### src/rtl/instr_encoder.sv
// RV32I instruction encoder: packs decoded fields into 32-bit words behind a 2-entry output buffer.
// Optional immediate range checking is compiled in with `define ENC_RANGE_CHECK_EN.
module instr_encoder #(
    parameter int unsigned ADDR_W = 10
) (
    input  logic              clk,
    input  logic              reset,
    input  logic              in_valid,
    output logic              in_ready,
    input  logic [2:0]        fmt,
    input  logic [6:0]        opcode,
    input  logic [4:0]        rd,
    input  logic [4:0]        rs1,
    input  logic [4:0]        rs2,
    input  logic [2:0]        funct3,
    input  logic [6:0]        funct7,
    input  logic [31:0]       imm,
    input  logic              addr_clr,
    output logic              out_valid,
    input  logic              out_ready,
    output logic [31:0]       out_instr,
    output logic [ADDR_W-1:0] out_addr,
    output logic              err
);

    localparam int unsigned INSTR_W = 32;

    localparam logic [2:0] FMT_R     = 3'd0;
    localparam logic [2:0] FMT_I     = 3'd1;
    localparam logic [2:0] FMT_S     = 3'd2;
    localparam logic [2:0] FMT_B     = 3'd3;
    localparam logic [2:0] FMT_U     = 3'd4;
    localparam logic [2:0] FMT_J     = 3'd5;
    localparam logic [2:0] FMT_ISHFT = 3'd6;

    localparam logic [INSTR_W-1:0] NOP_WORD = 32'h0000_0013;

    typedef enum logic [1:0] {
        S_EMPTY = 2'd0,
        S_ONE   = 2'd1,
        S_FULL  = 2'd2
    } state_t;

    state_t               r_state;
    state_t               w_state_n;
    logic                 r_in_ready;
    logic                 r_out_valid;
    logic [INSTR_W-1:0]   r_head;
    logic [INSTR_W-1:0]   r_tail;
    logic [ADDR_W-1:0]    r_addr;
    logic                 r_err;

    logic                 w_push;
    logic                 w_pop;
    logic                 w_load_head;
    logic                 w_load_tail;
    logic                 w_shift;
    logic [INSTR_W-1:0]   w_word;

    assign w_push = in_valid && r_in_ready;
    assign w_pop  = r_out_valid && out_ready;

    // Field packing; out-of-range immediates are simply truncated.
    always_comb begin
        w_word = NOP_WORD;
        case (fmt)
            FMT_R:     w_word = {funct7, rs2, rs1, funct3, rd, opcode};
            FMT_I:     w_word = {imm[11:0], rs1, funct3, rd, opcode};
            FMT_S:     w_word = {imm[11:5], rs2, rs1, funct3, imm[4:0], opcode};
            FMT_B:     w_word = {imm[12], imm[10:5], rs2, rs1, funct3,
                                 imm[4:1], imm[11], opcode};
            FMT_U:     w_word = {imm[31:12], rd, opcode};
            FMT_J:     w_word = {imm[20], imm[10:1], imm[11], imm[19:12], rd, opcode};
            FMT_ISHFT: w_word = {funct7, imm[4:0], rs1, funct3, rd, opcode};
            default:   w_word = NOP_WORD;
        endcase
    end

`ifdef ENC_RANGE_CHECK_EN
    logic w_i_ok;
    logic w_b_ok;
    logic w_j_ok;
    logic w_rng_bad;

    assign w_i_ok = (&imm[31:11]) || !(|imm[31:11]);
    assign w_b_ok = ((&imm[31:12]) || !(|imm[31:12])) && !imm[0];
    assign w_j_ok = ((&imm[31:20]) || !(|imm[31:20])) && !imm[0];

    // Immediate range / format legality for the bundle currently offered.
    always_comb begin
        w_rng_bad = 1'b0;
        case (fmt)
            FMT_R:     w_rng_bad = 1'b0;
            FMT_I:     w_rng_bad = !w_i_ok;
            FMT_S:     w_rng_bad = !w_i_ok;
            FMT_B:     w_rng_bad = !w_b_ok;
            FMT_U:     w_rng_bad = |imm[11:0];
            FMT_J:     w_rng_bad = !w_j_ok;
            FMT_ISHFT: w_rng_bad = |imm[31:5];
            default:   w_rng_bad = 1'b1;
        endcase
    end
`endif

    always_ff @(posedge clk or posedge reset) begin
        if (reset) begin
            r_state <= S_EMPTY;
        end else begin
            r_state <= w_state_n;
        end
    end

    // Buffer occupancy FSM; FULL never accepts, so push and pop only coincide in ONE.
    always_comb begin
        w_state_n   = r_state;
        w_load_head = 1'b0;
        w_load_tail = 1'b0;
        w_shift     = 1'b0;
        case (r_state)
            S_EMPTY: begin
                if (w_push) begin
                    w_load_head = 1'b1;
                    w_state_n   = S_ONE;
                end
            end
            S_ONE: begin
                if (w_push && w_pop) begin
                    w_load_head = 1'b1;
                end else if (w_push) begin
                    w_load_tail = 1'b1;
                    w_state_n   = S_FULL;
                end else if (w_pop) begin
                    w_state_n   = S_EMPTY;
                end
            end
            S_FULL: begin
                if (w_pop) begin
                    w_shift   = 1'b1;
                    w_state_n = S_ONE;
                end
            end
            default: begin
                w_state_n = S_EMPTY;
            end
        endcase
    end

    // in_ready comes up on the first edge after reset release.
    always_ff @(posedge clk or posedge reset) begin
        if (reset) begin
            r_in_ready  <= 1'b0;
            r_out_valid <= 1'b0;
        end else begin
            r_in_ready  <= (w_state_n != S_FULL);
            r_out_valid <= (w_state_n != S_EMPTY);
        end
    end

    always_ff @(posedge clk or posedge reset) begin
        if (reset) begin
            r_head <= '0;
            r_tail <= '0;
        end else begin
            if (w_load_head) begin
                r_head <= w_word;
            end else if (w_shift) begin
                r_head <= r_tail;
            end
            if (w_load_tail) begin
                r_tail <= w_word;
            end
        end
    end

    // Clear beats a same-cycle pop.
    always_ff @(posedge clk or posedge reset) begin
        if (reset) begin
            r_addr <= '0;
        end else if (addr_clr) begin
            r_addr <= '0;
        end else if (w_pop) begin
            r_addr <= r_addr + ADDR_W'(1);
        end
    end

    // A failing accept in the same cycle as a clear leaves err set.
    always_ff @(posedge clk or posedge reset) begin
        if (reset) begin
            r_err <= 1'b0;
        end else begin
`ifdef ENC_RANGE_CHECK_EN
            r_err <= (r_err && !addr_clr) || (w_push && w_rng_bad);
`else
            r_err <= 1'b0;
`endif
        end
    end

    assign in_ready  = r_in_ready;
    assign out_valid = r_out_valid;
    assign out_instr = r_head;
    assign out_addr  = r_addr;
    assign err       = r_err;

endmodule

### config.mk
export PLATFORM = asap7
export DESIGN_NAME = instr_encoder
export DESIGN_NICKNAME = d
export VERILOG_FILES = /design/src/rtl/instr_encoder.sv
export SDC_FILE = /design/constraint.sdc
export NUM_CORES = 1
export LEC_CHECK = 0
export BUFFER_PORTS_ARGS = -buffer_cell BUFx2_ASAP7_75t_R
export CAP_MARGIN = 25
export CELL_PAD_IN_SITES_DETAIL_PLACEMENT = 1
export CELL_PAD_IN_SITES_GLOBAL_PLACEMENT = 1
export CORE_UTILIZATION = 30
export CORNER = BC
export CTS_BUF_LIST = BUFx4_ASAP7_75t_R BUFx8_ASAP7_75t_R
export CTS_CLUSTER_DIAMETER = 20
export DETAILED_ROUTE_END_ITERATION = 8
export PLACE_DENSITY = 0.68
export SYNTH_ARGS = -nofsm -noshare
export SYNTH_HDL_FRONTEND = slang
export SYNTH_SLANG_ARGS = --single-unit
### constraint.sdc
# times in ps, capacitances in fF
create_clock -name clk -period 180 [get_ports clk]
set_input_delay 54 -clock clk [delete_from_list [all_inputs] [get_ports clk]]
set_output_delay 54 -clock clk [all_outputs]
set_load 3 [all_outputs]
=== After elaboration in Yosys (flattened, before gate mapping) ===
Cells that the tools add are included.

* Bits in registers: 78

* Reductions and logical operators: 8
* Equal/unequal tests: 9
* Add/subtract/negate cells: 1
* Muxes and demuxes: 18

{| class="wikitable"
|+ Operator list
! operator !! number
|-
| one-hot mux 32 bit (7 select lines) || 1
|-
| two-way mux 32 bit || 2
|-
| two-way mux 10 bit || 2
|-
| adder 10 x 1 -> 10 bit (second input constant) || 1
|-
| two-way mux 2 bit || 5
|-
| equality test 3 bit (second input constant) || 3
|-
| equality test 3 x 2 -> 1 bit (second input constant) || 2
|-
| two-way mux 1 bit || 6
|-
| one-hot mux 2 bit (3 select lines) || 1
|-
| nonzero test 2 bit || 3
|-
| equality test 3 x 1 -> 1 bit (second input constant) || 1
|-
| logical AND 1 bit || 3
|-
| zero test 3 bit || 1
|-
| equality test 2 x 1 -> 1 bit (second input constant) || 1
|-
| equality test 2 bit (second input constant) || 1
|-
| zero test 2 bit || 1
|-
| inequality test 2 bit (second input constant) || 1
|-
| one-hot mux 1 bit (2 select lines) || 1
|}

=== Longest topological paths before layout ===
Gate-level depths: netlist (run 1).

* Word-level depth: 6
* Mapped depth: 7

=== Worst setup path after synthesis (run 1) ===
No wires, ideal clock.

* Path kind: register to register
* Start: register r_out_valid, in the netlist out_valid
* End: register r_head[0], in the netlist out_instr[0]
* Setup time: 14.7 ps
* Slack: -6.6 ps
* Path buffers: 2
* Clock period less this slack: 186.6 ps
* Data required time: 165.3 ps
* Arrival time: 171.9 ps
* Stages on the path, launching flop included: 7
* Cells stage by stage: DFFASRHQNx1 -> INVx1 -> AND2x2 -> OA21x2 -> BUFx3 -> BUFx2 -> OA21x2

* Longest elaborated chain between the ends: 5

{| class="wikitable"
|+ RTL lines
! what !! line !! RTL
|-
| start: declaration || 47 || <nowiki>logic r_out_valid;</nowiki>
|-
| start signal: assignment || 155 || <nowiki>r_out_valid <= (w_state_n != S_EMPTY);</nowiki>
|-
| logical AND 1 bit * || 61 || <nowiki>assign w_pop = r_out_valid && out_ready;</nowiki>
|-
| logical AND 1 bit || 127 || <nowiki>if (w_push && w_pop) begin</nowiki>
|-
| two-way mux 1 bit || 127 ||
|-
| one-hot mux 1 bit (2 select lines) || 119 || <nowiki>case (r_state)</nowiki>
|-
| two-way mux 32 bit / nonzero test 2 bit (equally long branches) || -- ||
|-
| end signal: assignment || 165 || <nowiki>r_head <= w_word;</nowiki>
|-
| end signal: assignment || 167 || <nowiki>r_head <= r_tail;</nowiki>
|-
| end: declaration || 48 || <nowiki>logic [INSTR_W-1:0] r_head;</nowiki>
|}

Every way passes the cells marked *; elsewhere a longest branch is shown, timed or not.
A chain may end at the register's enable or synchronous reset.

=== Worst setup path in the final report (run 1) ===
* Start: register r_out_valid, in the netlist out_valid
* End: register r_head[21], in the netlist out_instr[21]

The elaborated chain is that of the path after synthesis.

==> results of run 1 <==
## through the flow
stage,std cells,util,hold slack (ps),setup slack (ps)
after floorplan,555,-,45.9,-2.57
after CTS,835,0.414,15.4,-10.3
after global routing,854,0.425,11.2,-13.9
after global placement,800,0.395,47.4,-18.8
final,854,0.425,14.0,-8.60
after detailed placement,800,0.395,48.1,-20.9
## routing by layer
layer  wire (um)  part of all wire
M2           713              0.40
M3           866              0.48
M4           149             0.083
M5            57             0.032
M6             0                 0
M7             0                 0
## worst max-delay path by stage
stage | slack [ps] | start | endpoint
floorplan | -3 | out_addr[3] | out_addr[9]
global placement | -19 | out_ready | out_instr[7]
detailed placement | -21 | out_ready | out_instr[25]
CTS | -10 | out_valid | out_valid
global route | -14 | out_valid | out_valid
finish | -9 | out_valid | out_instr[21]
## worst max-delay path, cell delays in order, from the launching register on
cell and delay, ps:
DFFASRHQNx1 50, BUFx6f 18, INVx4 5, BUFx3 13, AND2x4 15, OA21x2 26
BUFx3 18, BUFx6f 13, AO21x1 13
## where the power goes
| part | leakage [nW] | switching (W) | total, W | internal, W |
|---|---|---|---|---|
| registers | 8.99 | 0.000136 | 0.00117 | 0.00103 |
| logic | 37.2 | 0.000872 | 0.00191 | 0.00104 |
| clock network | 1.27 | 0.000243 | 0.000427 | 0.000184 |
| total | 47.5 | 0.00125 | 0.00351 | 0.00226 |
## Yosys cell counts (2+ instances only)
master       count
DFFASRHQNx1     78
INVx1           80
OA211x2         27
INVx2            2
NAND2x1         29
OR3x1           16
AO222x2          4
AND2x2          23
AO21x1          74
OR4x1            3
AND3x1          16
OR2x2            6
BUFx2           22
NOR2x1           6
XNOR2x2          3
BUFx3            5
OAI21x1          4
OA21x2          43
AO221x1          8
AO32x1          17
AO22x1           4
## kinds of logic after synthesis
family | count (synthesis) | share of synthesized area
other | 2 | 0.00137
buffers and inverters | 111 | 0.0924
XOR/XNOR | 3 | 0.00751
AND/OR/NAND/NOR | 102 | 0.141
AO/OA/AOI/OAI | 182 | 0.296
flip-flops | 78 | 0.462
## layout make-up
cell class / count / area share
inverter: 82 / 0.0429
clock buffer: 11 / 0.0143
tie: 79 / 0.0390
sequential: 78 / 0.334
multi-input combinational: 288 / 0.324
tap: 106 / 0.0349
timing repair buffer: 205 / 0.207
clock inverter: 5 / 0.00444
## what timing repair did
item,in CTS,in global routing
resized for setup,27,24
pin swaps,1,6
cloned,0,4
hold buffers,0,0
endpoints found under the setup margin,16,57
setup buffers,19,15
## registers in the layout, indices dropped and copies added, names as in the netlist
name       count
out_instr     32
r_tail        32
out_addr      10
r_state        2
in_ready       1
out_valid      1
## layout by cell type (no fill, tap or decap), drive strengths merged, types with 3 or more instances in the layout
cell / instances
OAI21: 4
OR2: 6
NOR2: 6
AND2: 23
AO22: 4
AO221: 8
OA21: 44
OR4: 3
AO21: 74
XNOR2: 3
BUF: 216
AO222: 4
OA211: 27
NAND2: 29
TIEHI: 78
OR3: 17
INV: 87
DFFASRHQN: 78
AND3: 16
AO32: 17
==> flow_metrics.py, run 1 <==
metrics = {
    "outcome": {
        "outcome": "finished with violations",
        "violations": "negative setup slack",
    },
    "hold_path": {
        "holdCritPathClass": "in -> async",
    },
    "clocking": {
        "clk_pin_slew_worst_paths_ps": 19,
        "cts_tree": "built",
        "clock_sink_count": 78,
        "insertion_delay_ps": 48,
        "cts_root_buf": "BUFx4",
        "cts.path.max_buffers": 2,
        "numCtsBuffers": 9,
        "cts.htree.levels": 3,
    },
    "critical_path": {
        "end_kind": "flip-flop",
        "timing.critical_path.from_type": "flip-flop",
        "r2r-start": "out_valid",
        "r2r_cells": 8,
        "arrival_worst_endpoint_ps": 224,
        "critPathMaxFanout": 6,
        "worstReg2RegEnd": "out_instr[21]",
        "required_ps": 215,
        "rrSetupSlack_ps": -9,
        "critPathKind": "reg -> reg",
    },
    "logic_synthesis": {
        "yosys_most_used_dff": "DFFASRHQNx1",
        "synthCells": 478,
        "syn_area_um2": 64.1,
        "yosysTopAreaCellShare": 0.462,
        "synth_top_cells_by_area": "DFFASRHQNx1, AO21x1, OA21x2",
        "yosys_warnings": 1,
        "postSynth.asyncResetShare": 1.00,
        "synth_seq_area_share": 0.462,
        "synth_largest_area_cell": "DFFASRHQNx1",
        "yosys.cell_types.count": 29,
        "yosys_register_bits": 78,
        "syn_area_per_cell_um2": 0.134,
    },
    "sta": {
        "post-route-period-util": 1.05,
        "final_report_setup_violation_count": 18,
        "report.final.hold_viol_count": 0,
        "fmax_ghz": 5.30,
        "worst_slew_margin_rel": 0.737,
        "timing.setup.tns_ps": -81.3,
        "finalWorstPathRequiredPeriod_ps": 189,
        "final_worst_slack_ps": -8.60,
        "tightestPinTransition_ps": 84.3,
        "timing_max_transition_violations_final": 0,
        "timing.clock.skew_ps": 2.89,
        "grt_setup_unrepaired": "true",
    },
    "floorplan": {
        "rows": 53,
        "core_area_um2": 209,
        "die_height_um": 16.6,
        "io_pins": 117,
        "design.die.area_um2": 276,
        "die_width_um": 16.6,
        "initial_core_util": 0.307,
    },
    "routing": {
        "postRouteAntennaNets": 0,
        "num_vias": 5641,
        "vias_per_cell": 6.61,
        "wire_length_reported_by_the_detailed_router_um": 1790,
        "first_iter_violations": 75,
        "wl_per_cell_um": 2.09,
        "drt_first_pass_iters": 4,
        "drcViolationCount": 0,
    },
    "power_and_ir_drop": {
        "power_w": 0.00351,
        "vdd_ir_drop_max_mv": 9.13,
        "power_density_nw_per_um2": 39600,
        "p_leak_nw": 47.5,
    },
    "grt": {
        "grt_use_m4": 0.0249,
        "pin_count_of_the_biggest_net_entering_global_routing": 21,
        "grt_use_total": 0.0765,
        "grt.overflow.total": 0,
        "grt_pass1_wl_um": 2760,
        "grt_pass1_vias": 5458,
        "grt-busiest-layer": "M2",
        "grt_util_m2": 0.174,
        "global_route.usage.m3": 0.151,
    },
    "placement": {
        "place.detailed.hpwl_um": 1320,
        "portBuffers": 115,
        "total_placed_instance_area_um2": 82.4,
        "finalWeightedCongestion": 0.551,
    },
    "finish": {
        "layout.area.seq_um2": 29.6,
        "n_fill_cell": 1408,
        "multi_input_area_um2": 28.7,
        "drive_above_1_share": 0.455,
        "fin_nets": 815,
        "insertedDiodeCount": 0,
        "stdcell_area_um2": 88.6,
        "area.growth.synth_to_final_pct": 38.3,
    },
    "flow_run": {
        "drv.max_cap_violation_count": 0,
    },
}
(Power assumes the default switching activity.)
==> inputs of run 2 (changes only) <==
--- a/config.mk
+++ b/config.mk
@@ -14,7 +14,7 @@
 export CTS_BUF_LIST = BUFx4_ASAP7_75t_R BUFx8_ASAP7_75t_R
 export CTS_CLUSTER_DIAMETER = 20
 export DETAILED_ROUTE_END_ITERATION = 8
-export PLACE_DENSITY = 0.68
+export PLACE_DENSITY = 0.65
 export SYNTH_ARGS = -nofsm -noshare
 export SYNTH_HDL_FRONTEND = slang
 export SYNTH_SLANG_ARGS = --single-unit
==> constraint.sdc (replaced) <==
# times in ps, capacitances in fF
create_clock -name clk -period 205 [get_ports clk]
set_input_delay 61.5 -clock clk [delete_from_list [all_inputs] [get_ports clk]]
set_output_delay 61.5 -clock clk [all_outputs]
set_load 3 [all_outputs]
==> flow_metrics.py, run 2 (synthesis gave the netlist of run 1 again) <==
metrics = {
    "outcome": {
        "outcome": "finished, final reports clean",
    },
    "placement": {
        "place.detailed.hpwl_um": 1290,
        "post-place-cells": 783,
        "portBuffers": 115,
        "finalWeightedCongestion": 0.542,
    },
    "power_and_ir_drop": {
        "internal-power_w": 0.00179,
        "share_of_power_burned_in_combinational_logic": 0.518,
        "switching_share": 0.370,
        "sequentialPowerShare": 0.366,
        "vdd_ir_drop_max_mv": 6.95,
        "net-switching-power_w": 0.00105,
        "power.clock.fraction": 0.116,
        "power_density_nw_per_um2": 34600,
        "p_leak_nw": 39.4,
    },
    "grt": {
        "grt_pass1_vias": 5226,
        "pin_count_of_the_biggest_net_entering_global_routing": 51,
        "grt_pass1_wl_um": 2660,
        "grt.overflow.total": 0,
        "grt_use_total": 0.0744,
    },
    "sta": {
        "post-route-period-util": 0.960,
        "timing.clock.skew_ps": 2.57,
        "timing_max_transition_violations_final": 0,
        "final_report_setup_violation_count": 0,
        "tightestPinTransition_ps": 89.7,
        "fmax_ghz": 5.08,
        "report.final.hold_viol_count": 0,
        "grt_setup_unrepaired": "false",
        "worst_slew_margin_rel": 0.720,
        "finalWorstPathRequiredPeriod_ps": 197,
        "timing.setup.tns_ps": 0,
    },
    "routing": {
        "vias_per_cell": 6.66,
        "route.m3.wl_um": 824,
        "route.layer.m2.wl_um": 690,
        "postRouteAntennaNets": 0,
        "num_vias": 5332,
        "drcViolationCount": 0,
        "first_iter_violations": 122,
        "drt_first_pass_iters": 4,
        "m4WireLength_um": 120,
        "wl_per_cell_um": 2.11,
        "wire_length_reported_by_the_detailed_router_um": 1690,
    },
    "clocking": {
        "hold_buffer_count_at_cts": 0,
        "cts_root_buf": "BUFx4",
        "insertion_delay_ps": 48,
        "numCtsBuffers": 9,
        "cts_tree": "built",
        "clk_pin_slew_worst_paths_ps": 19,
        "cts.path.max_buffers": 2,
        "clock_sink_count": 78,
        "cts.htree.levels": 3,
    },
    "finish": {
        "most_used_cells_in_the_layout_excluding_fill_and_tap_cells": "BUFx2, INVx1, DFFASRHQNx1, TIEHIx1, AO21x1",
        "insertedDiodeCount": 0,
        "drive_above_1_share": 0.403,
        "n_fill_cell": 1330,
        "layout.cells.most_common": "BUFx2",
        "fin_nets": 762,
        "final_cell_count_no_fill": 801,
        "area.growth.synth_to_final_pct": 28.1,
    },
    "floorplan": {
        "io_pins": 117,
        "core_area_um2": 209,
        "initial_core_util": 0.307,
        "rows": 53,
        "die_width_um": 16.6,
        "design.die.area_um2": 276,
        "die_height_um": 16.6,
    },
    "critical_path": {
        "critPathKind": "reg -> out",
        "timing.critical_path.from_type": "flip-flop",
        "critical_path.startpoint": "out_addr[3]",
        "arrival_worst_endpoint_ps": 135,
        "r2r-start": "r_state[0]",
        "required_ps": 144,
        "end_kind": "primary output",
        "critPathMaxFanout": 4,
    },
    "hold_path": {
        "holdCritPathClass": "in -> async",
    },
    "flow_run": {
        "drv.max_cap_violation_count": 0,
    },
}
==> run 2: cell count changes in the layout (fill, tap and decap cells not counted), sizes merged <==
cell	previous run	this run
BUF	216	162
OA21	44	43
INV	87	89
==> run 2: area by class of cell <==
| class | instances | area, um^2 | area share |
|---|---|---|---|
| clock buffer | 9 | 0.919 | 0.0112 |
| clock inverter | 7 | 0.481 | 0.00586 |
| inverter | 82 | 3.65 | 0.0444 |
| multi-input combinational | 287 | 28.5 | 0.347 |
| sequential | 78 | 29.6 | 0.360 |
| tap | 106 | 3.09 | 0.0377 |
| tie | 79 | 3.46 | 0.0421 |
| timing repair buffer | 153 | 12.4 | 0.151 |
==> run 2: through the flow <==
step / hold slack (ps) / worst slack, ps / total power [W] / instance area [um^2] / utilization
6_report: 28.1 / 8.11 / 0.00284 / 82.1 / 0.393
5_1_grt: 27.2 / 1.51 / 0.00295 / 82.1 / 0.393
4_1_cts: 32.0 / 0.0172 / 0.00286 / 81.9 / 0.393
3_5_place_dp: 47.7 / 0.646 / 0.00253 / 80.5 / 0.386
3_3_place_gp: 47.6 / 0.497 / 0.00251 / 80.5 / 0.386
2_1_floorplan: 45.9 / 2.78 / 0.00219 / 67.4 / -
==> run 2: power by group through the flow <==
stage	clock network (W)	registers (W)	logic [W]
2_1_floorplan	0	0.00104	0.00115
5_1_grt	0.000356	0.00105	0.00154
6_report	0.000331	0.00104	0.00147
3_3_place_gp	0	0.00106	0.00145
3_5_place_dp	0	0.00106	0.00146
4_1_cts	0.000338	0.00104	0.00148
==> run 2: timing repair <==
item                                    in CTS  in global routing
setup buffers                                1                  1
endpoints found under the setup margin       1                  1
gates resized for setup                      0                  2
pin swaps                                    0                  0
==> run 2: worst paths after layout <==
kind | end | slack (ps) | depth (start not counted)
worst max-delay path | out_addr[3] | 8 | 3
worst min-delay path | r_tail[14] | 28 | 3
worst max register to register | r_tail[2] | 17 | 6
worst min register to register | out_instr[27] | 47 | 2
max in group asynchronous | out_instr[28] | 143 | 3
min in group clk | r_tail[6] | 34 | 3
==> run 2: per-layer routing <==
metal / vias to the layer above / share of wire / GRT usage
M3: 299 / 0.49 / 0.148
M1: 1988 / - / -
M7: - / 0 / 0
M2: 2975 / 0.41 / 0.170
M4: 70 / 0.071 / 0.0218
M5: 0 / 0.034 / 0.0242
M6: 0 / 0 / 0
==> run 2: worst max-delay path, stage by stage (launching register included) <==
cell and delay [ps]:
DFFASRHQNx1 45, BUFx3 19, INVx2 8, BUFx3 15
==> inputs of run 3 (changes only) <==
--- a/config.mk
+++ b/config.mk
@@ -14,7 +14,8 @@
 export CTS_BUF_LIST = BUFx4_ASAP7_75t_R BUFx8_ASAP7_75t_R
 export CTS_CLUSTER_DIAMETER = 20
 export DETAILED_ROUTE_END_ITERATION = 8
-export PLACE_DENSITY = 0.65
+export PLACE_DENSITY_LB_ADDON = 0.2
+export RECOVER_POWER = 100
 export SYNTH_ARGS = -nofsm -noshare
 export SYNTH_HDL_FRONTEND = slang
 export SYNTH_SLANG_ARGS = --single-unit
==> flow_metrics.py, run 3 (synthesis gave the netlist of run 1 again) <==
metrics = {
    "clocking": {
        "cts.htree.levels": 3,
        "numCtsBuffers": 9,
        "cts_root_buf": "BUFx4",
        "insertion_delay_ps": 49,
        "hold_buffer_count_at_cts": 0,
        "clk_pin_slew_worst_paths_ps": 20,
        "cts_tree": "built",
        "clock_sink_count": 78,
        "cts.path.max_buffers": 2,
    },
    "finish": {
        "insertedDiodeCount": 0,
        "layout.core_utilization": 0.392,
        "final_cell_count_no_fill": 799,
        "fin_nets": 760,
        "layout.cells.most_common": "BUFx2",
        "drive_above_1_share": 0.397,
        "area.growth.synth_to_final_pct": 27.8,
        "stdcell_area_um2": 81.9,
        "most_used_cells_in_the_layout_excluding_fill_and_tap_cells": "BUFx2, INVx1, DFFASRHQNx1, TIEHIx1, AO21x1",
    },
    "routing": {
        "num_vias": 5309,
        "wl_per_cell_um": 2.15,
        "first_iter_violations": 136,
        "drt_first_pass_iters": 4,
        "drcViolationCount": 0,
        "postRouteAntennaNets": 0,
        "vias_per_cell": 6.64,
        "wire_length_reported_by_the_detailed_router_um": 1720,
    },
    "critical_path": {
        "critical_path.startpoint": "out_addr[3]",
        "arrival_worst_endpoint_ps": 135,
        "critPathMaxFanout": 4,
        "r2r-start": "out_valid",
        "worstReg2RegEnd": "out_instr[27]",
        "end_kind": "primary output",
        "critPathKind": "reg -> out",
        "required_ps": 144,
        "r2r_cells": 7,
        "timing.critical_path.from_type": "flip-flop",
        "rrSetupSlack_ps": 11,
    },
    "floorplan": {
        "die_height_um": 16.6,
        "rows": 53,
        "die_width_um": 16.6,
        "core_area_um2": 209,
        "initial_core_util": 0.307,
        "io_pins": 117,
        "design.die.area_um2": 276,
    },
    "sta": {
        "post-route-period-util": 0.959,
        "final_report_setup_violation_count": 0,
        "timing_max_transition_violations_final": 0,
        "grt_setup_unrepaired": "false",
        "timing.clock.skew_ps": 3.40,
        "worst_slew_margin_rel": 0.647,
        "report.final.hold_viol_count": 0,
        "fmax_ghz": 5.09,
        "tightestPinTransition_ps": 113,
        "finalWorstPathRequiredPeriod_ps": 197,
    },
    "placement": {
        "post-place-cells": 782,
        "finalWeightedCongestion": 0.542,
        "portBuffers": 115,
        "place.detailed.hpwl_um": 1310,
        "total_placed_instance_area_um2": 80.5,
    },
    "grt": {
        "grt.overflow.total": 0,
        "grt_pass1_vias": 5224,
        "pin_count_of_the_biggest_net_entering_global_routing": 33,
        "grt_use_total": 0.0760,
        "grt_pass1_wl_um": 2700,
    },
    "power_and_ir_drop": {
        "power_density_nw_per_um2": 35200,
        "vdd_ir_drop_max_mv": 5.97,
        "p_leak_nw": 38.7,
    },
    "hold_path": {
        "holdCritPathClass": "in -> async",
    },
    "flow_run": {
        "drv.max_cap_violation_count": 0,
    },
    "outcome": {
        "outcome": "finished, final reports clean",
    },
}
==> run 3: changes by cell type in the layout (fill, tap and decap cells not counted), sizes merged <==
cell,before,now
INV,89,88
BUF,162,161
==> run 3: cell type report <==
cell class / instances / area, um^2
Inverter: 82 / 3.60
Tap cell: 106 / 3.09
Fill cell: 1378 / 127
Clock buffer: 10 / 1.09
Clock inverter: 6 / 0.539
Multi-Input combinational cell: 287 / 28.5
Timing Repair Buffer: 151 / 12.0
Sequential cell: 78 / 29.6
Tie cell: 79 / 3.46
==> run 3: power breakdown <==
group	leakage, nW	internal [W]	switching, W
Sequential	8.99	0.000908	0.000121
Combinational	28.5	0.000761	0.000716
Clock	1.24	0.000146	0.000226
Total	38.7	0.00182	0.00106
==> run 3: worst max path at each step <==
stage / end / slack (ps) / cells past startpoint
finish: out_addr[3] / 8 / 2
global route: out_addr[3] / 0.6 / 2
CTS: out_addr[3] / 4 / 2
detailed placement: out_instr[20] / -3 / 6
global placement: out_instr[7] / -2 / 6
floorplan: in_ready / 3 / 1
==> run 3: per-layer routing <==
metal,up-vias,routed length [um],track usage
M2,2977,721,0.177
M7,-,0,0
M3,288,799,0.145
M6,0,0,0
M1,1984,-,-
M4,60,132,0.0252
M5,0,66,0.0264
==> run 3: repair_timing <==
item	CTS	global route
pin swaps	0	0
setup buffers	2	0
gates cloned	0	0
resized for setup	0	1
setup endpoints to repair	2	1
==> run 3: per-stage QoR <==
| step | TNS [ps] | hold WS [ps] | setup WS (ps) | total power [W] |
|---|---|---|---|---|
| detailed placement | -25.1 | 47.7 | -3.20 | 0.00254 |
| global route | 0 | 29.2 | 0.579 | 0.00299 |
| floorplan | 0 | 45.9 | 2.78 | 0.00219 |
| finish | 0 | 30.4 | 8.44 | 0.00288 |
| global placement | -7.81 | 47.6 | -1.83 | 0.00253 |
| CTS | 0 | 18.9 | 3.52 | 0.00292 |
==> run 3: worst max-delay path, cell delays in order (launching register included) <==
cell,delay [ps]
DFFASRHQNx1,52
INVx1,16
BUFx3,18
